**src/rtl/common_param.sv**
```systemverilog
// rtl/common_param.sv - shared opcodes, access sizes and FSM states for mem_access
package common_param;

  localparam logic [5:0] OP_LB  = 6'h20;
  localparam logic [5:0] OP_LH  = 6'h21;
  localparam logic [5:0] OP_LW  = 6'h23;
  localparam logic [5:0] OP_LBU = 6'h24;
  localparam logic [5:0] OP_LHU = 6'h25;
  localparam logic [5:0] OP_SB  = 6'h28;
  localparam logic [5:0] OP_SH  = 6'h29;
  localparam logic [5:0] OP_SW  = 6'h2B;

  typedef enum logic [1:0] {
    SZ_BYTE = 2'd0,
    SZ_HALF = 2'd1,
    SZ_WORD = 2'd2
  } mem_size_e;

  typedef enum logic {
    ST_IDLE = 1'b0,
    ST_BUSY = 1'b1
  } mem_state_e;

  typedef struct packed {
    logic      is_load;
    logic      is_store;
    mem_size_e size;
    logic      sext;
  } mem_op_t;

  // Classify an opcode; non-memory ops come back with both is_load and is_store clear.
  function automatic mem_op_t decode_op(input logic [5:0] op);
    mem_op_t d;
    d.is_load  = 1'b0;
    d.is_store = 1'b0;
    d.size     = SZ_WORD;
    d.sext     = 1'b0;
    case (op)
      OP_LB:  begin d.is_load  = 1'b1; d.size = SZ_BYTE; d.sext = 1'b1; end
      OP_LH:  begin d.is_load  = 1'b1; d.size = SZ_HALF; d.sext = 1'b1; end
      OP_LW:  begin d.is_load  = 1'b1; d.size = SZ_WORD; end
      OP_LBU: begin d.is_load  = 1'b1; d.size = SZ_BYTE; end
      OP_LHU: begin d.is_load  = 1'b1; d.size = SZ_HALF; end
      OP_SB:  begin d.is_store = 1'b1; d.size = SZ_BYTE; end
      OP_SH:  begin d.is_store = 1'b1; d.size = SZ_HALF; end
      OP_SW:  begin d.is_store = 1'b1; d.size = SZ_WORD; end
      default: ;
    endcase
    return d;
  endfunction

  // Halves need an even address, words a 4-byte aligned one; bytes are always fine.
  function automatic logic is_aligned(input mem_size_e size, input logic [1:0] lane);
    logic ok;
    case (size)
      SZ_HALF: ok = ~lane[0];
      SZ_WORD: ok = (lane == 2'b00);
      default: ok = 1'b1;
    endcase
    return ok;
  endfunction

endpackage

```
**src/rtl/mem_lane_align.sv**
```systemverilog
// rtl/mem_lane_align.sv - byte-lane steering for stores and lane extraction for loads
module mem_lane_align
  import common_param::*;
(
  input  logic [1:0]  size,
  input  logic [1:0]  lane,
  input  logic        sext,
  input  logic [31:0] st_data,
  input  logic [31:0] rd_data,
  output logic [3:0]  be,
  output logic [31:0] wdata,
  output logic [31:0] ld_data
);

  logic [31:0] shifted;

  // Little-endian: lane 0 is bits 7:0; loads shift the addressed lane down to bit 0.
  always_comb begin
    shifted = rd_data >> {lane, 3'b000};
    be      = 4'b1111;
    wdata   = st_data;
    ld_data = shifted;
    case (size)
      SZ_BYTE: begin
        be      = 4'b0001 << lane;
        wdata   = {4{st_data[7:0]}};
        ld_data = {{24{sext & shifted[7]}}, shifted[7:0]};
      end
      SZ_HALF: begin
        be      = 4'b0011 << lane;
        wdata   = {2{st_data[15:0]}};
        ld_data = {{16{sext & shifted[15]}}, shifted[15:0]};
      end
      default: ;
    endcase
  end

endmodule

```
**src/rtl/mem_access.sv**
```systemverilog
// rtl/mem_access.sv - memory-access pipeline stage with req/ack bus, alignment and timeout faults
module mem_access
  import common_param::*;
#(
  parameter int unsigned TIMEOUT = 16
) (
  input  logic        CLK,
  input  logic        RST,
  input  logic        Valid,
  input  logic [31:0] Ins,
  input  logic [31:0] Result,
  input  logic [31:0] Rdata2,
  output logic        Stall,
  output logic        MemReq,
  output logic        MemWe,
  output logic [31:0] MemAddr,
  output logic [3:0]  MemBe,
  output logic [31:0] MemWdata,
  input  logic        MemAck,
  input  logic [31:0] MemRdata,
  output logic        WbValid,
  output logic [4:0]  WbReg,
  output logic [31:0] Wdata,
  output logic        AddrErr,
  output logic        BusErr,
  output logic [31:0] BadAddr
);

  localparam logic [7:0] CNT_LAST = 8'(TIMEOUT - 1);

  mem_state_e  state_q, state_d;
  logic [7:0]  cnt_q, cnt_d;
  mem_size_e   size_q, size_d;
  logic        sext_q, sext_d;
  logic [1:0]  lane_q, lane_d;
  logic [4:0]  dest_q, dest_d;

  logic        mem_req_q, mem_req_d;
  logic        mem_we_q, mem_we_d;
  logic [31:0] mem_addr_q, mem_addr_d;
  logic [3:0]  mem_be_q, mem_be_d;
  logic [31:0] mem_wdata_q, mem_wdata_d;
  logic        wb_valid_q, wb_valid_d;
  logic [4:0]  wb_reg_q, wb_reg_d;
  logic [31:0] wdata_q, wdata_d;
  logic        addr_err_q, addr_err_d;
  logic        bus_err_q, bus_err_d;
  logic [31:0] bad_addr_q, bad_addr_d;
  logic        stall_c;

  mem_op_t     dec;
  logic        is_mem;
  logic        aligned;
  logic [1:0]  al_size;
  logic [1:0]  al_lane;
  logic        al_sext;
  logic [3:0]  al_be;
  logic [31:0] al_wdata;
  logic [31:0] al_ld;
  logic        unused_ins;

  assign dec        = decode_op(Ins[31:26]);
  assign is_mem     = dec.is_load | dec.is_store;
  assign aligned    = is_aligned(dec.size, Result[1:0]);
  assign unused_ins = ^{Ins[25:21], Ins[10:0]};

  // In IDLE the aligner steers the incoming store; in BUSY it extracts the pending load.
  assign al_size = (state_q == ST_BUSY) ? size_q : dec.size;
  assign al_lane = (state_q == ST_BUSY) ? lane_q : Result[1:0];
  assign al_sext = (state_q == ST_BUSY) ? sext_q : dec.sext;

  mem_lane_align u_align (
    .size    (al_size),
    .lane    (al_lane),
    .sext    (al_sext),
    .st_data (Rdata2),
    .rd_data (MemRdata),
    .be      (al_be),
    .wdata   (al_wdata),
    .ld_data (al_ld)
  );

  // Next-state and next-output computation; pulses default low, everything else holds.
  always_comb begin
    state_d     = state_q;
    cnt_d       = cnt_q;
    size_d      = size_q;
    sext_d      = sext_q;
    lane_d      = lane_q;
    dest_d      = dest_q;
    mem_req_d   = mem_req_q;
    mem_we_d    = mem_we_q;
    mem_addr_d  = mem_addr_q;
    mem_be_d    = mem_be_q;
    mem_wdata_d = mem_wdata_q;
    wb_valid_d  = 1'b0;
    wb_reg_d    = wb_reg_q;
    wdata_d     = wdata_q;
    addr_err_d  = 1'b0;
    bus_err_d   = 1'b0;
    bad_addr_d  = bad_addr_q;
    stall_c     = 1'b0;
    case (state_q)
      ST_IDLE: begin
        if (Valid) begin
          if (!is_mem) begin
            wb_valid_d = 1'b1;
            wb_reg_d   = Ins[15:11];
            wdata_d    = Result;
          end else if (!aligned) begin
            addr_err_d = 1'b1;
            bad_addr_d = Result;
          end else begin
            stall_c     = 1'b1;
            state_d     = ST_BUSY;
            cnt_d       = 8'd0;
            mem_req_d   = 1'b1;
            mem_we_d    = dec.is_store;
            mem_addr_d  = {Result[31:2], 2'b00};
            mem_be_d    = al_be;
            mem_wdata_d = al_wdata;
            size_d      = dec.size;
            sext_d      = dec.sext;
            lane_d      = Result[1:0];
            dest_d      = dec.is_store ? 5'd0 : Ins[20:16];
          end
        end
      end
      default: begin
        cnt_d = cnt_q + 8'd1;
        if (MemAck) begin
          state_d    = ST_IDLE;
          mem_req_d  = 1'b0;
          wb_valid_d = 1'b1;
          wb_reg_d   = dest_q;
          wdata_d    = mem_we_q ? 32'd0 : al_ld;
        end else if (cnt_q == CNT_LAST) begin
          state_d    = ST_IDLE;
          mem_req_d  = 1'b0;
          bus_err_d  = 1'b1;
          bad_addr_d = mem_addr_q;
        end else begin
          stall_c = 1'b1;
        end
      end
    endcase
  end

  // All state and registered outputs; synchronous reset returns everything to zero/IDLE.
  always_ff @(posedge CLK) begin
    if (RST) begin
      state_q     <= ST_IDLE;
      cnt_q       <= 8'd0;
      size_q      <= SZ_BYTE;
      sext_q      <= 1'b0;
      lane_q      <= 2'd0;
      dest_q      <= 5'd0;
      mem_req_q   <= 1'b0;
      mem_we_q    <= 1'b0;
      mem_addr_q  <= 32'd0;
      mem_be_q    <= 4'd0;
      mem_wdata_q <= 32'd0;
      wb_valid_q  <= 1'b0;
      wb_reg_q    <= 5'd0;
      wdata_q     <= 32'd0;
      addr_err_q  <= 1'b0;
      bus_err_q   <= 1'b0;
      bad_addr_q  <= 32'd0;
    end else begin
      state_q     <= state_d;
      cnt_q       <= cnt_d;
      size_q      <= size_d;
      sext_q      <= sext_d;
      lane_q      <= lane_d;
      dest_q      <= dest_d;
      mem_req_q   <= mem_req_d;
      mem_we_q    <= mem_we_d;
      mem_addr_q  <= mem_addr_d;
      mem_be_q    <= mem_be_d;
      mem_wdata_q <= mem_wdata_d;
      wb_valid_q  <= wb_valid_d;
      wb_reg_q    <= wb_reg_d;
      wdata_q     <= wdata_d;
      addr_err_q  <= addr_err_d;
      bus_err_q   <= bus_err_d;
      bad_addr_q  <= bad_addr_d;
    end
  end

  assign Stall    = stall_c;
  assign MemReq   = mem_req_q;
  assign MemWe    = mem_we_q;
  assign MemAddr  = mem_addr_q;
  assign MemBe    = mem_be_q;
  assign MemWdata = mem_wdata_q;
  assign WbValid  = wb_valid_q;
  assign WbReg    = wb_reg_q;
  assign Wdata    = wdata_q;
  assign AddrErr  = addr_err_q;
  assign BusErr   = bus_err_q;
  assign BadAddr  = bad_addr_q;

endmodule

```
**config.mk**
```make
export PLATFORM = asap7
export DESIGN_NAME = mem_access
export DESIGN_NICKNAME = d
export VERILOG_FILES = /design/src/rtl/common_param.sv /design/src/rtl/mem_lane_align.sv /design/src/rtl/mem_access.sv
export SDC_FILE = /design/constraint.sdc
export NUM_CORES = 1
export LEC_CHECK = 0
export ABC_AREA = 1
export BUFFER_PORTS_ARGS = -buffer_cell BUFx4_ASAP7_75t_R
export CELL_PAD_IN_SITES_DETAIL_PLACEMENT = 1
export CELL_PAD_IN_SITES_GLOBAL_PLACEMENT = 2
export CORE_AREA = 1.5 1.5 21.8 22
export CORNER = TC
export CTS_CLUSTER_SIZE = 24
export DETAILED_ROUTE_END_ITERATION = 16
export DIE_AREA = 0 0 23.3 23.5
export PLACE_DENSITY_LB_ADDON = 0.2
export SLEW_MARGIN = 40
export SYNTH_ARGS = -nofsm -noshare
export SYNTH_HDL_FRONTEND = slang
export SYNTH_SLANG_ARGS = --single-unit
```
**constraint.sdc**
```tcl
# times in ps, capacitances in fF
create_clock -name CLK -period 340 [get_ports CLK]
set_input_delay 68 -clock CLK [delete_from_list [all_inputs] [get_ports CLK]]
set_output_delay 68 -clock CLK [all_outputs]
set_load 5 [all_outputs]
```
== Yosys cells after proc, flatten, opt, wreduce, memory -nomap -nowiden ==
Index checks and enable logic that the tools add are counted.

* $add $sub $neg: 1
* Equality and inequality tests: 18
* Shifts and indexed selects: 3
* Mux-type cells: 49
* Bitwise logic cells: 7
* Reductions and logical operators: 17

{| class="wikitable"
|+ Operators by type and width
! kind !! count
|-
| $mux 32 || 11
|-
| $pmux 32 s2 || 2
|-
| $eq 6x6->1 const B || 8
|-
| $mux 8 || 4
|-
| $shr 32x5->32 || 1
|-
| $mux 5 || 5
|-
| $mux 1 || 22
|-
| $reduce_or 3->1 || 4
|-
| $add 8x1->8 const B || 1
|-
| $eq 8x4->1 const B || 1
|-
| $ne 2x2->1 const B || 4
|-
| $pmux 4 s2 || 1
|-
| $reduce_and 4->1 || 2
|-
| $reduce_and 3->1 || 2
|-
| $reduce_bool 2->1 || 3
|-
| $reduce_and 5->1 || 1
|-
| $reduce_or 5->1 || 1
|-
| $eq 2x1->1 const B || 2
|-
| $logic_not 2->1 || 2
|-
| $mux 2 || 2
|-
| $not 1->1 || 4
|-
| $pmux 2 s2 || 1
|-
| $reduce_or 4->1 || 1
|-
| $shl 1x2->4 const A || 1
|-
| 8 further kinds || 9
|}

* Bits in registers: 159
* Bits of input ports: 132
* Logic and storage cells: 112

== Longest topological paths before layout ==
Gate-level depths: netlist of the first run.

* Depth after elaboration: 9
* Depth in mapped cells: 11

== By module ==
A second synthesis of the first run with hierarchy kept.

* Cells, all modules: 1,228
* Area, all modules: 150.320 um^2

{| class="wikitable"
|+ Modules (own cells, without submodules)
! module !! instances !! cells an instance !! area each (um^2) !! seq. area each (um^2)
|-
| mem_access || 1 || 1,002 || 127.808 || 46.364
|-
| mem_lane_align || 1 || 226 || 22.512 || 0.000
|}

== Worst setup path before layout of the first run ==
Ideal clock, no wire load.

* Path type: input port to flip-flop
* From: in Ins[27]
* To: reg wdata_q[13] (netlist: Wdata[13])
* Data arrival time: 300.2 ps
* Required time: 319.0 ps
* Path slack: 18.9 ps
* Cell stages on the path: 11
* Cell sequence: INVx1 NAND2x1 INVx1 NAND2x1 AOI21x1 NOR2x2 INVx2 BUFx4f AND2x2 OAI21x1 AOI21x1

* Longest elaborated chain between the ends: 9
* Elaborated cells on any way between the ends: 29
* Those cells by class: 10 x eq/ne; 10 x mux; 2 x bitwise; 7 x reduce/logical

{| class="wikitable"
|+ Ends and longest elaborated chain
! what !! RTL line !! text
|-
| start: declaration || mem_access.sv:10 || <nowiki>input logic [31:0] Ins,</nowiki>
|-
| $eq 6x6->1 || common_param.sv:38 || <nowiki>case (op)</nowiki>
|-
| $reduce_or 3->1 (no line) / $reduce_or 2->1 (equally long branches) || n/a ||
|-
| $pmux 2 s2 / $mux 1 (equally long branches) || common_param.sv:38 ||
|-
| $mux 2 / $mux 1 (equally long branches) || mem_access.sv:68, mem_access.sv:70 ||
|-
| $eq 2x1->1 (tied with other cells) || mem_lane_align.sv:23 || <nowiki>case (size)</nowiki>
|-
| $pmux 32 s2 || mem_lane_align.sv:23 ||
|-
| $mux 32 || mem_access.sv:136 || <nowiki>wdata_d = mem_we_q ? 32'd0 : al_ld;</nowiki>
|-
| $mux 32 || mem_access.sv:131 || <nowiki>if (MemAck) begin</nowiki>
|-
| $mux 32 || mem_access.sv:103 || <nowiki>case (state_q)</nowiki>
|-
| end signal: assignment || mem_access.sv:183 || <nowiki>wdata_q <= wdata_d;</nowiki>
|-
| end: declaration || mem_access.sv:45 || <nowiki>logic [31:0] wdata_q, wdata_d;</nowiki>
|}

Several ways; a longest one is shown, not always the timed one. The select of a mux whose other input is x is not followed.
A chain may end at the register's enable or synchronous reset.

== Worst setup path in the final report of the first run ==
* From: reg cnt_q[0]
* To: out Stall

* Longest elaborated chain between the ends: 4

{| class="wikitable"
|+ Ends and longest elaborated chain
! what !! RTL line !! text
|-
| start: declaration || mem_access.sv:32 || <nowiki>logic [7:0] cnt_q, cnt_d;</nowiki>
|-
| start signal: assignment || mem_access.sv:171 || <nowiki>cnt_q <= cnt_d;</nowiki>
|-
| $eq 8x4->1 || mem_access.sv:137 || <nowiki>end else if (cnt_q == CNT_LAST) begin</nowiki>
|-
| $mux 1 || mem_access.sv:137 ||
|-
| $mux 1 || mem_access.sv:131 ||
|-
| $mux 1 || mem_access.sv:103 ||
|-
| end: declaration || mem_access.sv:13 || <nowiki>output logic Stall,</nowiki>
|}

No other way between the ends.

==> results of run 1 <==
cell usage after synthesis (all sizes together):
cell / number / area, um^2
INV: 202 / 8.92
DFFHQN: 159 / 46.4
AOI21: 158 / 18.4
OAI21: 127 / 14.8
AO21: 113 / 9.89
BUF: 87 / 6.77
NAND2: 57 / 5.22
NOR2: 56 / 5.02
OA21: 52 / 5.31
NAND3: 33 / 5.29
AND2: 32 / 2.80
AND3: 30 / 2.62
AND4: 16 / 1.63
AOI211: 8 / 1.40
AOI22: 8 / 1.17
OR3: 8 / 0.700
OAI22: 5 / 0.729
NOR3: 3 / 0.481
OR4: 2 / 0.204
XOR2: 2 / 0.321
OR2: 1 / 0.0875
TIELO: 1 / 0.0437
metal layers:
metal	wire, um	vias to the layer above	part of all wire [%]	GRT usage [%]
M2	1740	5905	41	20.9
M3	1890	518	45	17.4
M4	382	155	9.1	4.51
M6	0	0	0	0
M1	-	4435	-	-
M7	0	-	0	0
M5	180	0	4.3	2.98
sequential cells by signal, summed over array words and instances, names as in the netlist, 2 cells and up:
signal    cells
MemBe         4
size_q        2
WbReg         5
dest_q        5
Wdata        32
cnt_q         8
BadAddr      32
MemWdata     32
MemAddr      30
lane_q        2
worst max-delay path, delay by kind of cell, from the launching register on:
kind                   cells  cell delay (ps)
AOI/OAI and AO/OA          1               31
buffers and inverters      1               24
DFF                        1               58
and+or+nand+nor            4               85
kinds of logic (layout without fill, tap and decap cells):
group	after synthesis	count (layout)
AOI/OAI and AO/OA	471	471
DFF	159	159
xor gates and xnor gates	2	2
other	1	2
buffers and inverters	289	618
and+or+nand+nor	238	238
per-stage QoR:
| stage | setup TNS (ps) | util, % | cell area (um^2) | hold slack [ps] |
|---|---|---|---|---|
| final | -14.7 | 44.7 | 183 | 8.64 |
| after global routing | -31.9 | 44.7 | 183 | 0.0139 |
| after CTS | -21.6 | 44.2 | 181 | 2.13 |
| after detailed placement | -190 | 42.2 | 173 | 51.2 |
| after global placement | -117 | 42.2 | 173 | 49.9 |
| after floorplan | 0 | - | 138 | 48.9 |
power by group through the flow:
stage | registers (W) | logic (W) | clock network, W
global placement | 0.000607 | 0.000326 | 0
global route | 0.000587 | 0.000344 | 0.000661
detailed placement | 0.000607 | 0.000327 | 0
finish | 0.000588 | 0.000329 | 0.000634
floorplan | 0.000606 | 0.000206 | 0
CTS | 0.000588 | 0.000329 | 0.000642
worst paths after layout:
kind | startpoint | end | slack (ps)
min reg2reg | dest_q[3] | dest_q[3] | 51
min | Rdata2[3] | MemWdata[3] | 9
max | cnt_q[0] | Stall | -15
max reg2reg | state_q | Wdata[25] | 12
layout make-up:
cell class,count,area (um^2)
Timing Repair Buffer,384,40.1
Sequential cell,159,46.4
Inverter,202,9.08
Multi-Input combinational cell,711,76.3
Fill cell,2683,227
Clock inverter,5,0.714
Tap cell,150,4.37
Clock buffer,27,6.23
Tie cell,2,0.0875
timing repair:
item / 4_1_cts / 5_1_grt
endpoints found under the hold margin: 0 / 6
pin swaps: 3 / 6
hold buffers: 0 / 7
setup buffers: 11 / 11
resized for setup: 8 / 16
setup endpoints to repair: 1 / 18
==> flow_metrics.tcl, run 1 <==
set metrics [dict create \
    timing.critical_path.required_ps 272 \
    cts_buffers 17 \
    via_per_inst 6.72 \
    syn-cell-area_um2 138 \
    layout_min_cycle_time_ps 355 \
    post_route_ant_nets 0 \
    cpPeakStageDelay_ps 58 \
    synth_xor_xnor_area_share_pct 0.232 \
    hold_class "in2reg" \
    yosysSeqAreaShare_pct 33.5 \
    slew_headroom_pct 50.5 \
    maxCapViolations 0 \
    first_global_vias 10600 \
    detailedPlacementHpwl_um 3390 \
    fin_worst_skew_ps 5.64 \
    hold_violation_count_in_the_final_report 0 \
    post-place-cells 1579 \
    crit_path_end_kind "output pin" \
    drt_pre_antenna_iters 3 \
    avgSynthCellArea_um2 0.119 \
    total_power_w 0.00155 \
    wire_length_per_cell_after_detailed_routing_um 2.55 \
    nNetsFinal 1609 \
    worstRegToRegCells 12 \
    cts_max_path_buffers 2 \
    top_library_cells_by_usage_in_the_layout_fill_and_taps_aside "256 x BUFx4_ASAP7_75t_R, 190 x INVx1_ASAP7_75t_R, 158 x DFFHQNx1_ASAP7_75t_R, 158 x AOI21x1_ASAP7_75t_R, 127 x OAI21x1_ASAP7_75t_R" \
    boundaryPins 275 \
    rsz0062_at_grt "true" \
    clkPwrFrac_pct 40.9 \
    power.sequential.fraction_pct 37.9 \
    failed_checks "setup timing" \
    startpoint_type "flop" \
    switching_share_pct 27.6 \
    cts_tree "built" \
    clock.fmax_mhz 2820 \
    postSynthCellCount 1160 \
    drv_slew 0 \
    design.die.area_um2 548 \
    globalRouteOverflowTotal 0 \
    crit_arrival_ps 287 \
    antenna-diode-count 0 \
    maximum_number_of_pins_on_one_net_before_global_route_repair 81 \
    layout_commonest_cell "BUFx4_ASAP7_75t_R" \
    floorplan.rows 75 \
    totalWireLength_um 4190 \
    ctsRootBufferMaster "BUFx4_ASAP7_75t_R" \
    p_leak_nw 186 \
    cp_slowest_cell "DFFHQNx1_ASAP7_75t_R" \
    die_y_um 23.5 \
    die_w_um 23.3 \
    gpl.final_weighted_congestion 0.552 \
    power.internal_w 0.00112 \
    synth_simple_gate_area_share_pct 17.4 \
    synth_adder_area_share_pct 0 \
    worstHoldPathCells 3 \
    drt-initial-drc-count 185 \
    postLayoutSetupSlackWorst_ps -14.7 \
    dp_worst_setup_slack_ps -8.80 \
    core_area_um2 410 \
    outcome "finished, violations left" \
    netlist-cell-type-count 30 \
    starting_density_pct 33.7 \
    route.detailed.drc 0 \
    postSynthRegisterBits 159 \
    critical_path_class "reg2out" \
    power.combinational.fraction_pct 21.2 \
    final_cell_count_no_fill 1640 \
    clock_sinks 159 \
    timing_worst_slew_pin_value_ps 158 \
    htree_num_levels 4 \
    finalSetupViolations 1 \
    clk_pin_slew_ps 18 \
    irDropWorstVdd_mv 3.86 \
    post_route_cells_drive_above_1_share_pct 35.2 \
    portBuffers 256 \
    layout-area-overhead-vs-synth_pct 32.7 \
    timing.critical_path.fanout_max 2 \
    synth_comb_area_leader "compound AO/OA/AOI/OAI gates" \
    clk-insertion-delay-late_ps 88 \
    critPathMostFrequentCell "NOR2x1_ASAP7_75t_R" \
    synth-compound-area-share_pct 37.4 \
    finalCritPeriodShare_pct 104 \
    grt_first_pass_wirelength_um 6270 \
    power_per_cell_area_mw_per_mm2 8460 \
    switchingPower_w 0.000428 \
    ys_warnings 1 \
    grtUsageTotal_pct 9.31 \
    route.vias.total 11000 \
    critical_path.cell_chain "NOR2x1, AND3x1, AND2x2, NOR2x1, AO21x1, BUFx6f" \
]
Power figures use the tool's default switching activity.
==> run 2: changes to the inputs <==
SKIP_LAST_GASP = 1   (was not set)
==> flow_metrics.tcl, run 2 (synthesis gave the netlist of run 1 again) <==
set metrics [dict create \
    p_leak_nw 184 \
    post-route-cell-area_um2 182 \
    dp_worst_setup_slack_ps -8.80 \
    worstRegToRegCells 10 \
    postLayoutSetupSlackWorst_ps -14.3 \
    irDropWorstVdd_mv 3.86 \
    power_per_cell_area_mw_per_mm2 8480 \
    post_route_cells_drive_above_1_share_pct 34.9 \
    critical_path.cell_chain "NOR2x1, AND3x1, AND2x2, NOR2x1, AO21x1, BUFx6f" \
    critical_path_class "reg2out" \
    floorplan.rows 75 \
    detailedPlacementHpwl_um 3390 \
    totalWireLength_um 4180 \
    hold_class "in2reg" \
    post-place-cells 1579 \
    highest-signal-layer "M5" \
    top_library_cells_by_usage_in_the_layout_fill_and_taps_aside "256 x BUFx4_ASAP7_75t_R, 192 x INVx1_ASAP7_75t_R, 158 x DFFHQNx1_ASAP7_75t_R, 158 x AOI21x1_ASAP7_75t_R, 127 x OAI21x1_ASAP7_75t_R" \
    fillCellCount 2676 \
    antenna-diode-count 0 \
    cpPeakStageDelay_ps 58 \
    startpoint_type "flop" \
    fin_worst_skew_ps 5.63 \
    route.detailed.drc 0 \
    worstHoldPathCells 3 \
    core_area_um2 410 \
    placedInstanceArea_um2 173 \
    drt_pre_antenna_iters 3 \
    cts_tree "built" \
    starting_density_pct 33.7 \
    clock_sinks 159 \
    ctsRootBufferMaster "BUFx4_ASAP7_75t_R" \
    design.die.area_um2 548 \
    die_y_um 23.5 \
    wl_m3_um 1880 \
    via_per_inst 6.69 \
    worst_path_dominant_cell_family "simple AND/OR/NAND/NOR gates" \
    htree_num_levels 4 \
    clock.fmax_mhz 2820 \
    timing.critical_path.fanout_max 2 \
    min-delay-start "Rdata2[3]" \
    r2r_end "Wdata[10]" \
    wire_length_per_cell_after_detailed_routing_um 2.56 \
    finalCritPeriodShare_pct 104 \
    regToRegSetupSlack_ps 14 \
    timing_worst_slew_pin_value_ps 157 \
    outcome "finished, violations left" \
    route.m4.wl_um 384 \
    finalSetupViolations 1 \
    gpl.final_weighted_congestion 0.552 \
    slew_headroom_pct 50.8 \
    post_route_ant_nets 0 \
    timing.critical_path.required_ps 272 \
    layout_commonest_cell "BUFx4_ASAP7_75t_R" \
    failed_checks "setup timing" \
    wirelength_m2_um 1730 \
    route.vias.total 10900 \
    drt-initial-drc-count 205 \
    portBuffers 256 \
    grtUsageTotal_pct 9.31 \
    maximum_number_of_pins_on_one_net_before_global_route_repair 81 \
    layout.area.seq_um2 46.4 \
    grt_first_pass_wirelength_um 6270 \
    hold_violation_count_in_the_final_report 0 \
    cts_buffers 17 \
    clk-insertion-delay-late_ps 88 \
    maxCapViolations 0 \
    critPathMostFrequentCell "NOR2x1_ASAP7_75t_R" \
    crit_path_end_kind "output pin" \
    cp_slowest_cell "DFFHQNx1_ASAP7_75t_R" \
    globalRouteOverflowTotal 0 \
    boundaryPins 275 \
    layout-area-overhead-vs-synth_pct 32.0 \
    crit_arrival_ps 286 \
    die_w_um 23.3 \
    layout_min_cycle_time_ps 354 \
    cp_num_buf_inv 1 \
    cp-startpoint "cnt_q[0]" \
    drv_slew 0 \
    final_cell_count_no_fill 1636 \
    nNetsFinal 1605 \
    clk_pin_slew_ps 18 \
    hold-path-endpoint "MemWdata[3]" \
    reg2reg_from "state_q" \
    rsz0062_at_grt "true" \
    cts_max_path_buffers 2 \
    area_of_combinational_cells_with_multiple_inputs_um2 76.2 \
    first_global_vias 10600 \
]
==> run 2: changes by cell type in the layout (fill, tap and decap cells not counted) <==
cell | previous run | this run
AND2x4_ASAP7_75t_R | 1 | 0
INVx2_ASAP7_75t_R | 8 | 7
BUFx3_ASAP7_75t_R | 80 | 78
NAND2x2_ASAP7_75t_R | 5 | 4
INVx1_ASAP7_75t_R | 190 | 192
NAND2x1_ASAP7_75t_R | 52 | 53
AND2x2_ASAP7_75t_R | 31 | 32
BUFx12f_ASAP7_75t_R | 3 | 1
INVx3_ASAP7_75t_R | 5 | 4
==> run 2: tightest hold or removal path, stage by stage <==
cell	delay [ps]
BUFx4_ASAP7_75t_R	23
OAI21x1_ASAP7_75t_R	12
AOI21x1_ASAP7_75t_R	8
==> run 2: cell type report <==
cell class                 instances  share of cell area (%)
multi-input combinational        711                    41.8
sequential                       159                    25.4
timing repair buffer             380                    21.6
inverter                         202                    4.95
clock buffer                      27                    3.41
tap                              150                    2.40
clock inverter                     5                   0.391
tie                                2                  0.0479
==> run 2: routing by layer <==
| metal | GRT usage [%] | vias up |
|---|---|---|
| M1 | - | 4427 |
| M2 | 20.9 | 5856 |
| M3 | 17.4 | 508 |
| M4 | 4.51 | 155 |
| M5 | 2.98 | 0 |
| M6 | 0 | 0 |
| M7 | 0 | - |
==> run 2: what timing repair did <==
action	in CTS	in global routing
gates cloned	0	0
resized for setup	6	9
setup buffers	11	7
endpoints found under the setup margin	1	24
hold endpoints to repair	0	6
pin swaps	3	3
hold buffers	0	7
==> run 2: worst max-delay path by stage <==
stage,cells past startpoint,end,slack (ps)
final,6,Stall,-14
after global routing,6,Stall,-30
after CTS,6,Stall,-19
after detailed placement,10,Stall,-9
after global placement,10,Stall,-7
after floorplan,11,Wdata[13],19
==> run 2: metrics by stage <==
step	setup TNS (ps)	util, %	hold slack (ps)	power [W]
floorplan	0	-	48.9	0.000812
global placement	-117	42.2	49.9	0.000933
detailed placement	-190	42.2	51.2	0.000934
CTS	-34.3	44.2	2.13	0.00156
global route	-31.0	44.5	0.0139	0.00159
finish	-14.3	44.5	8.61	0.00155
==> run 2: power by group <==
group	leakage [nW]	total (W)	internal, W	switching [W]
clock	10.1	0.000634	0.000396	0.000237
sequential	35.3	0.000588	0.000580	0.00000741
combinational	139	0.000327	0.000145	0.000182
total	184	0.00155	0.00112	0.000427
==> run 3: changes to the inputs <==
CORE_AREA = 1.5 1.5 18.1 26.5   (was 1.5 1.5 21.8 22)
CTS_BUF_LIST = BUFx8_ASAP7_75t_R   (was not set)
DIE_AREA = 0 0 19.6 28   (was 0 0 23.3 23.5)
==> flow_metrics.tcl, run 3 (synthesis gave the netlist of run 1 again) <==
set metrics [dict create \
    clk_pin_slew_ps 20 \
    slew_headroom_pct 55.9 \
    min-delay-start "Rdata2[14]" \
    design.die.area_um2 549 \
    hold_class "in2reg" \
    worstRegToRegCells 8 \
    layout_min_cycle_time_ps 334 \
    clk-insertion-delay-late_ps 68 \
    starting_density_pct 33.6 \
    layout-area-overhead-vs-synth_pct 30.7 \
    route.vias.total 10800 \
    post-place-cells 1595 \
    power.sequential.fraction_pct 43.3 \
    die_w_um 19.6 \
    final_cell_count_no_fill 1650 \
    maxCapViolations 0 \
    ctsRootBufferMaster "BUFx8_ASAP7_75t_R" \
    hold-path-endpoint "MemWdata[30]" \
    globalRouteOverflowTotal 0 \
    top_library_cells_by_usage_in_the_layout_fill_and_taps_aside "256 x BUFx4_ASAP7_75t_R, 189 x INVx1_ASAP7_75t_R, 158 x DFFHQNx1_ASAP7_75t_R, 158 x AOI21x1_ASAP7_75t_R, 127 x OAI21x1_ASAP7_75t_R" \
    cts_tree "built" \
    timing.critical_path.required_ps 394 \
    drt_pre_antenna_iters 4 \
    reg2reg_from "state_q" \
    antenna-diode-count 0 \
    grtUsageTotal_pct 9.05 \
    startpoint_type "flop" \
    switching_share_pct 31.8 \
    worstHoldPathCells 3 \
    route.detailed.drc 0 \
    power_per_cell_area_mw_per_mm2 7490 \
    cp-startpoint "state_q" \
    finalCritPeriodShare_pct 98.1 \
    fin_worst_skew_ps 5.53 \
    detailedPlacementHpwl_um 3360 \
    cts_buffers 17 \
    wire_length_per_cell_after_detailed_routing_um 2.51 \
    critical_path_class "reg2reg" \
    fillCellCount 2691 \
    post_cts_hold_buffer_count 0 \
    layout_commonest_cell "BUFx4_ASAP7_75t_R" \
    total_power_w 0.00135 \
    floorplan.rows 92 \
    post_route_cells_drive_above_1_share_pct 34.4 \
    crit_arrival_ps 388 \
    hold_violation_count_in_the_final_report 0 \
    post_route_ant_nets 0 \
    gpl.final_weighted_congestion 0.556 \
    regToRegSetupSlack_ps 6 \
    rsz0062_at_grt "true" \
    timing.critical_path.fanout_max 7 \
    drv_slew 0 \
    grt_first_pass_wirelength_um 6170 \
    cts_max_path_buffers 2 \
    clock_sinks 159 \
    p_leak_nw 179 \
    boundaryPins 275 \
    timing_worst_slew_pin_value_ps 141 \
    outcome "complete, no violations" \
    switchingPower_w 0.000430 \
    maximum_number_of_pins_on_one_net_before_global_route_repair 65 \
    r2r_end "MemWdata[25]" \
    clock.fmax_mhz 3000 \
    power.combinational.fraction_pct 23.9 \
    via_per_inst 6.53 \
    first_global_vias 10800 \
    nNetsFinal 1585 \
    core_area_um2 412 \
    totalWireLength_um 4150 \
    drt-initial-drc-count 139 \
    fin_tns_setup_ps 0 \
    clkPwrFrac_pct 32.8 \
    finalSetupViolations 0 \
    portBuffers 256 \
    crit_path_end_kind "flop" \
    power.internal_w 0.000922 \
    die_y_um 28 \
    htree_num_levels 4 \
    irDropWorstVdd_mv 3.44 \
]
## run 3: cell count changes in the layout (fill, tap and decap cells not counted), sizes merged
cell / change
BUF: -29
INV: +8
CKINVDC: +1
## run 3: layout make-up
cell class              instances  area (um^2)  share of cell area [%]
multi-input cells             711         76.6                    42.4
clock buffers                  18         3.15                    1.74
flip-flops and latches        159         46.4                    25.7
repair buffers                360         38.2                    21.1
well taps                     184         5.37                    2.97
tie cells                       2       0.0875                  0.0484
inverters                     202         9.08                    5.03
clock inverters                14         1.75                   0.969
## run 3: what timing repair did
item / CTS / global route
pin swaps: 2 / 3
setup buffers: 6 / 14
gates cloned: 1 / 1
gates resized for setup: 11 / 12
setup endpoints to repair: 3 / 28
## run 3: how the worst max path moves through the flow
stage	to	slack [ps]	cells after the start
4_1_cts	Wdata[20]	-4	11
2_1_floorplan	Wdata[13]	19	11
5_1_grt	Wdata[20]	-5	11
3_3_place_gp	MemWdata[25]	-12	10
3_5_place_dp	MemWdata[9]	-14	10
6_report	MemWdata[25]	6	8
## run 3: per-layer routing
metal	share of wire, %	GRT usage, %	routed length [um]
M2	37	17.5	1520
M3	50	19.2	2090
M4	9.6	4.76	399
M5	3.5	2.56	144
M6	0	0	0
M7	0	0	0
## run 3: power groups by stage
stage          registers [W]  logic (W)  clock network [W]
2_1_floorplan       0.000606   0.000206                  0
3_3_place_gp        0.000607   0.000321                  0
3_5_place_dp        0.000607   0.000322                  0
4_1_cts             0.000586   0.000323           0.000451
5_1_grt             0.000585   0.000338           0.000469
6_report            0.000585   0.000323           0.000443
## run 3: critical path, stage by stage, from the launching register on
cell and delay [ps]:
DFFHQNx3_ASAP7_75t_R 78, BUFx12f_ASAP7_75t_R 26, BUFx3_ASAP7_75t_R 24, INVx2_ASAP7_75t_R 17, OAI21x1_ASAP7_75t_R 35, INVx1_ASAP7_75t_R 54
NAND2x1_ASAP7_75t_R 33, OA21x2_ASAP7_75t_R 37, AOI21x1_ASAP7_75t_R 13
## run 3: stage by stage
stage	instance area [um^2]	utilization (%)	setup slack, ps	hold slack (ps)
CTS	178	43.3	-3.63	24.5
global placement	172	41.9	-12.2	50.0
global route	181	43.9	-4.68	23.7
floorplan	138	-	18.9	48.9
detailed placement	172	41.9	-13.6	50.4
finish	181	43.9	6.50	28.4
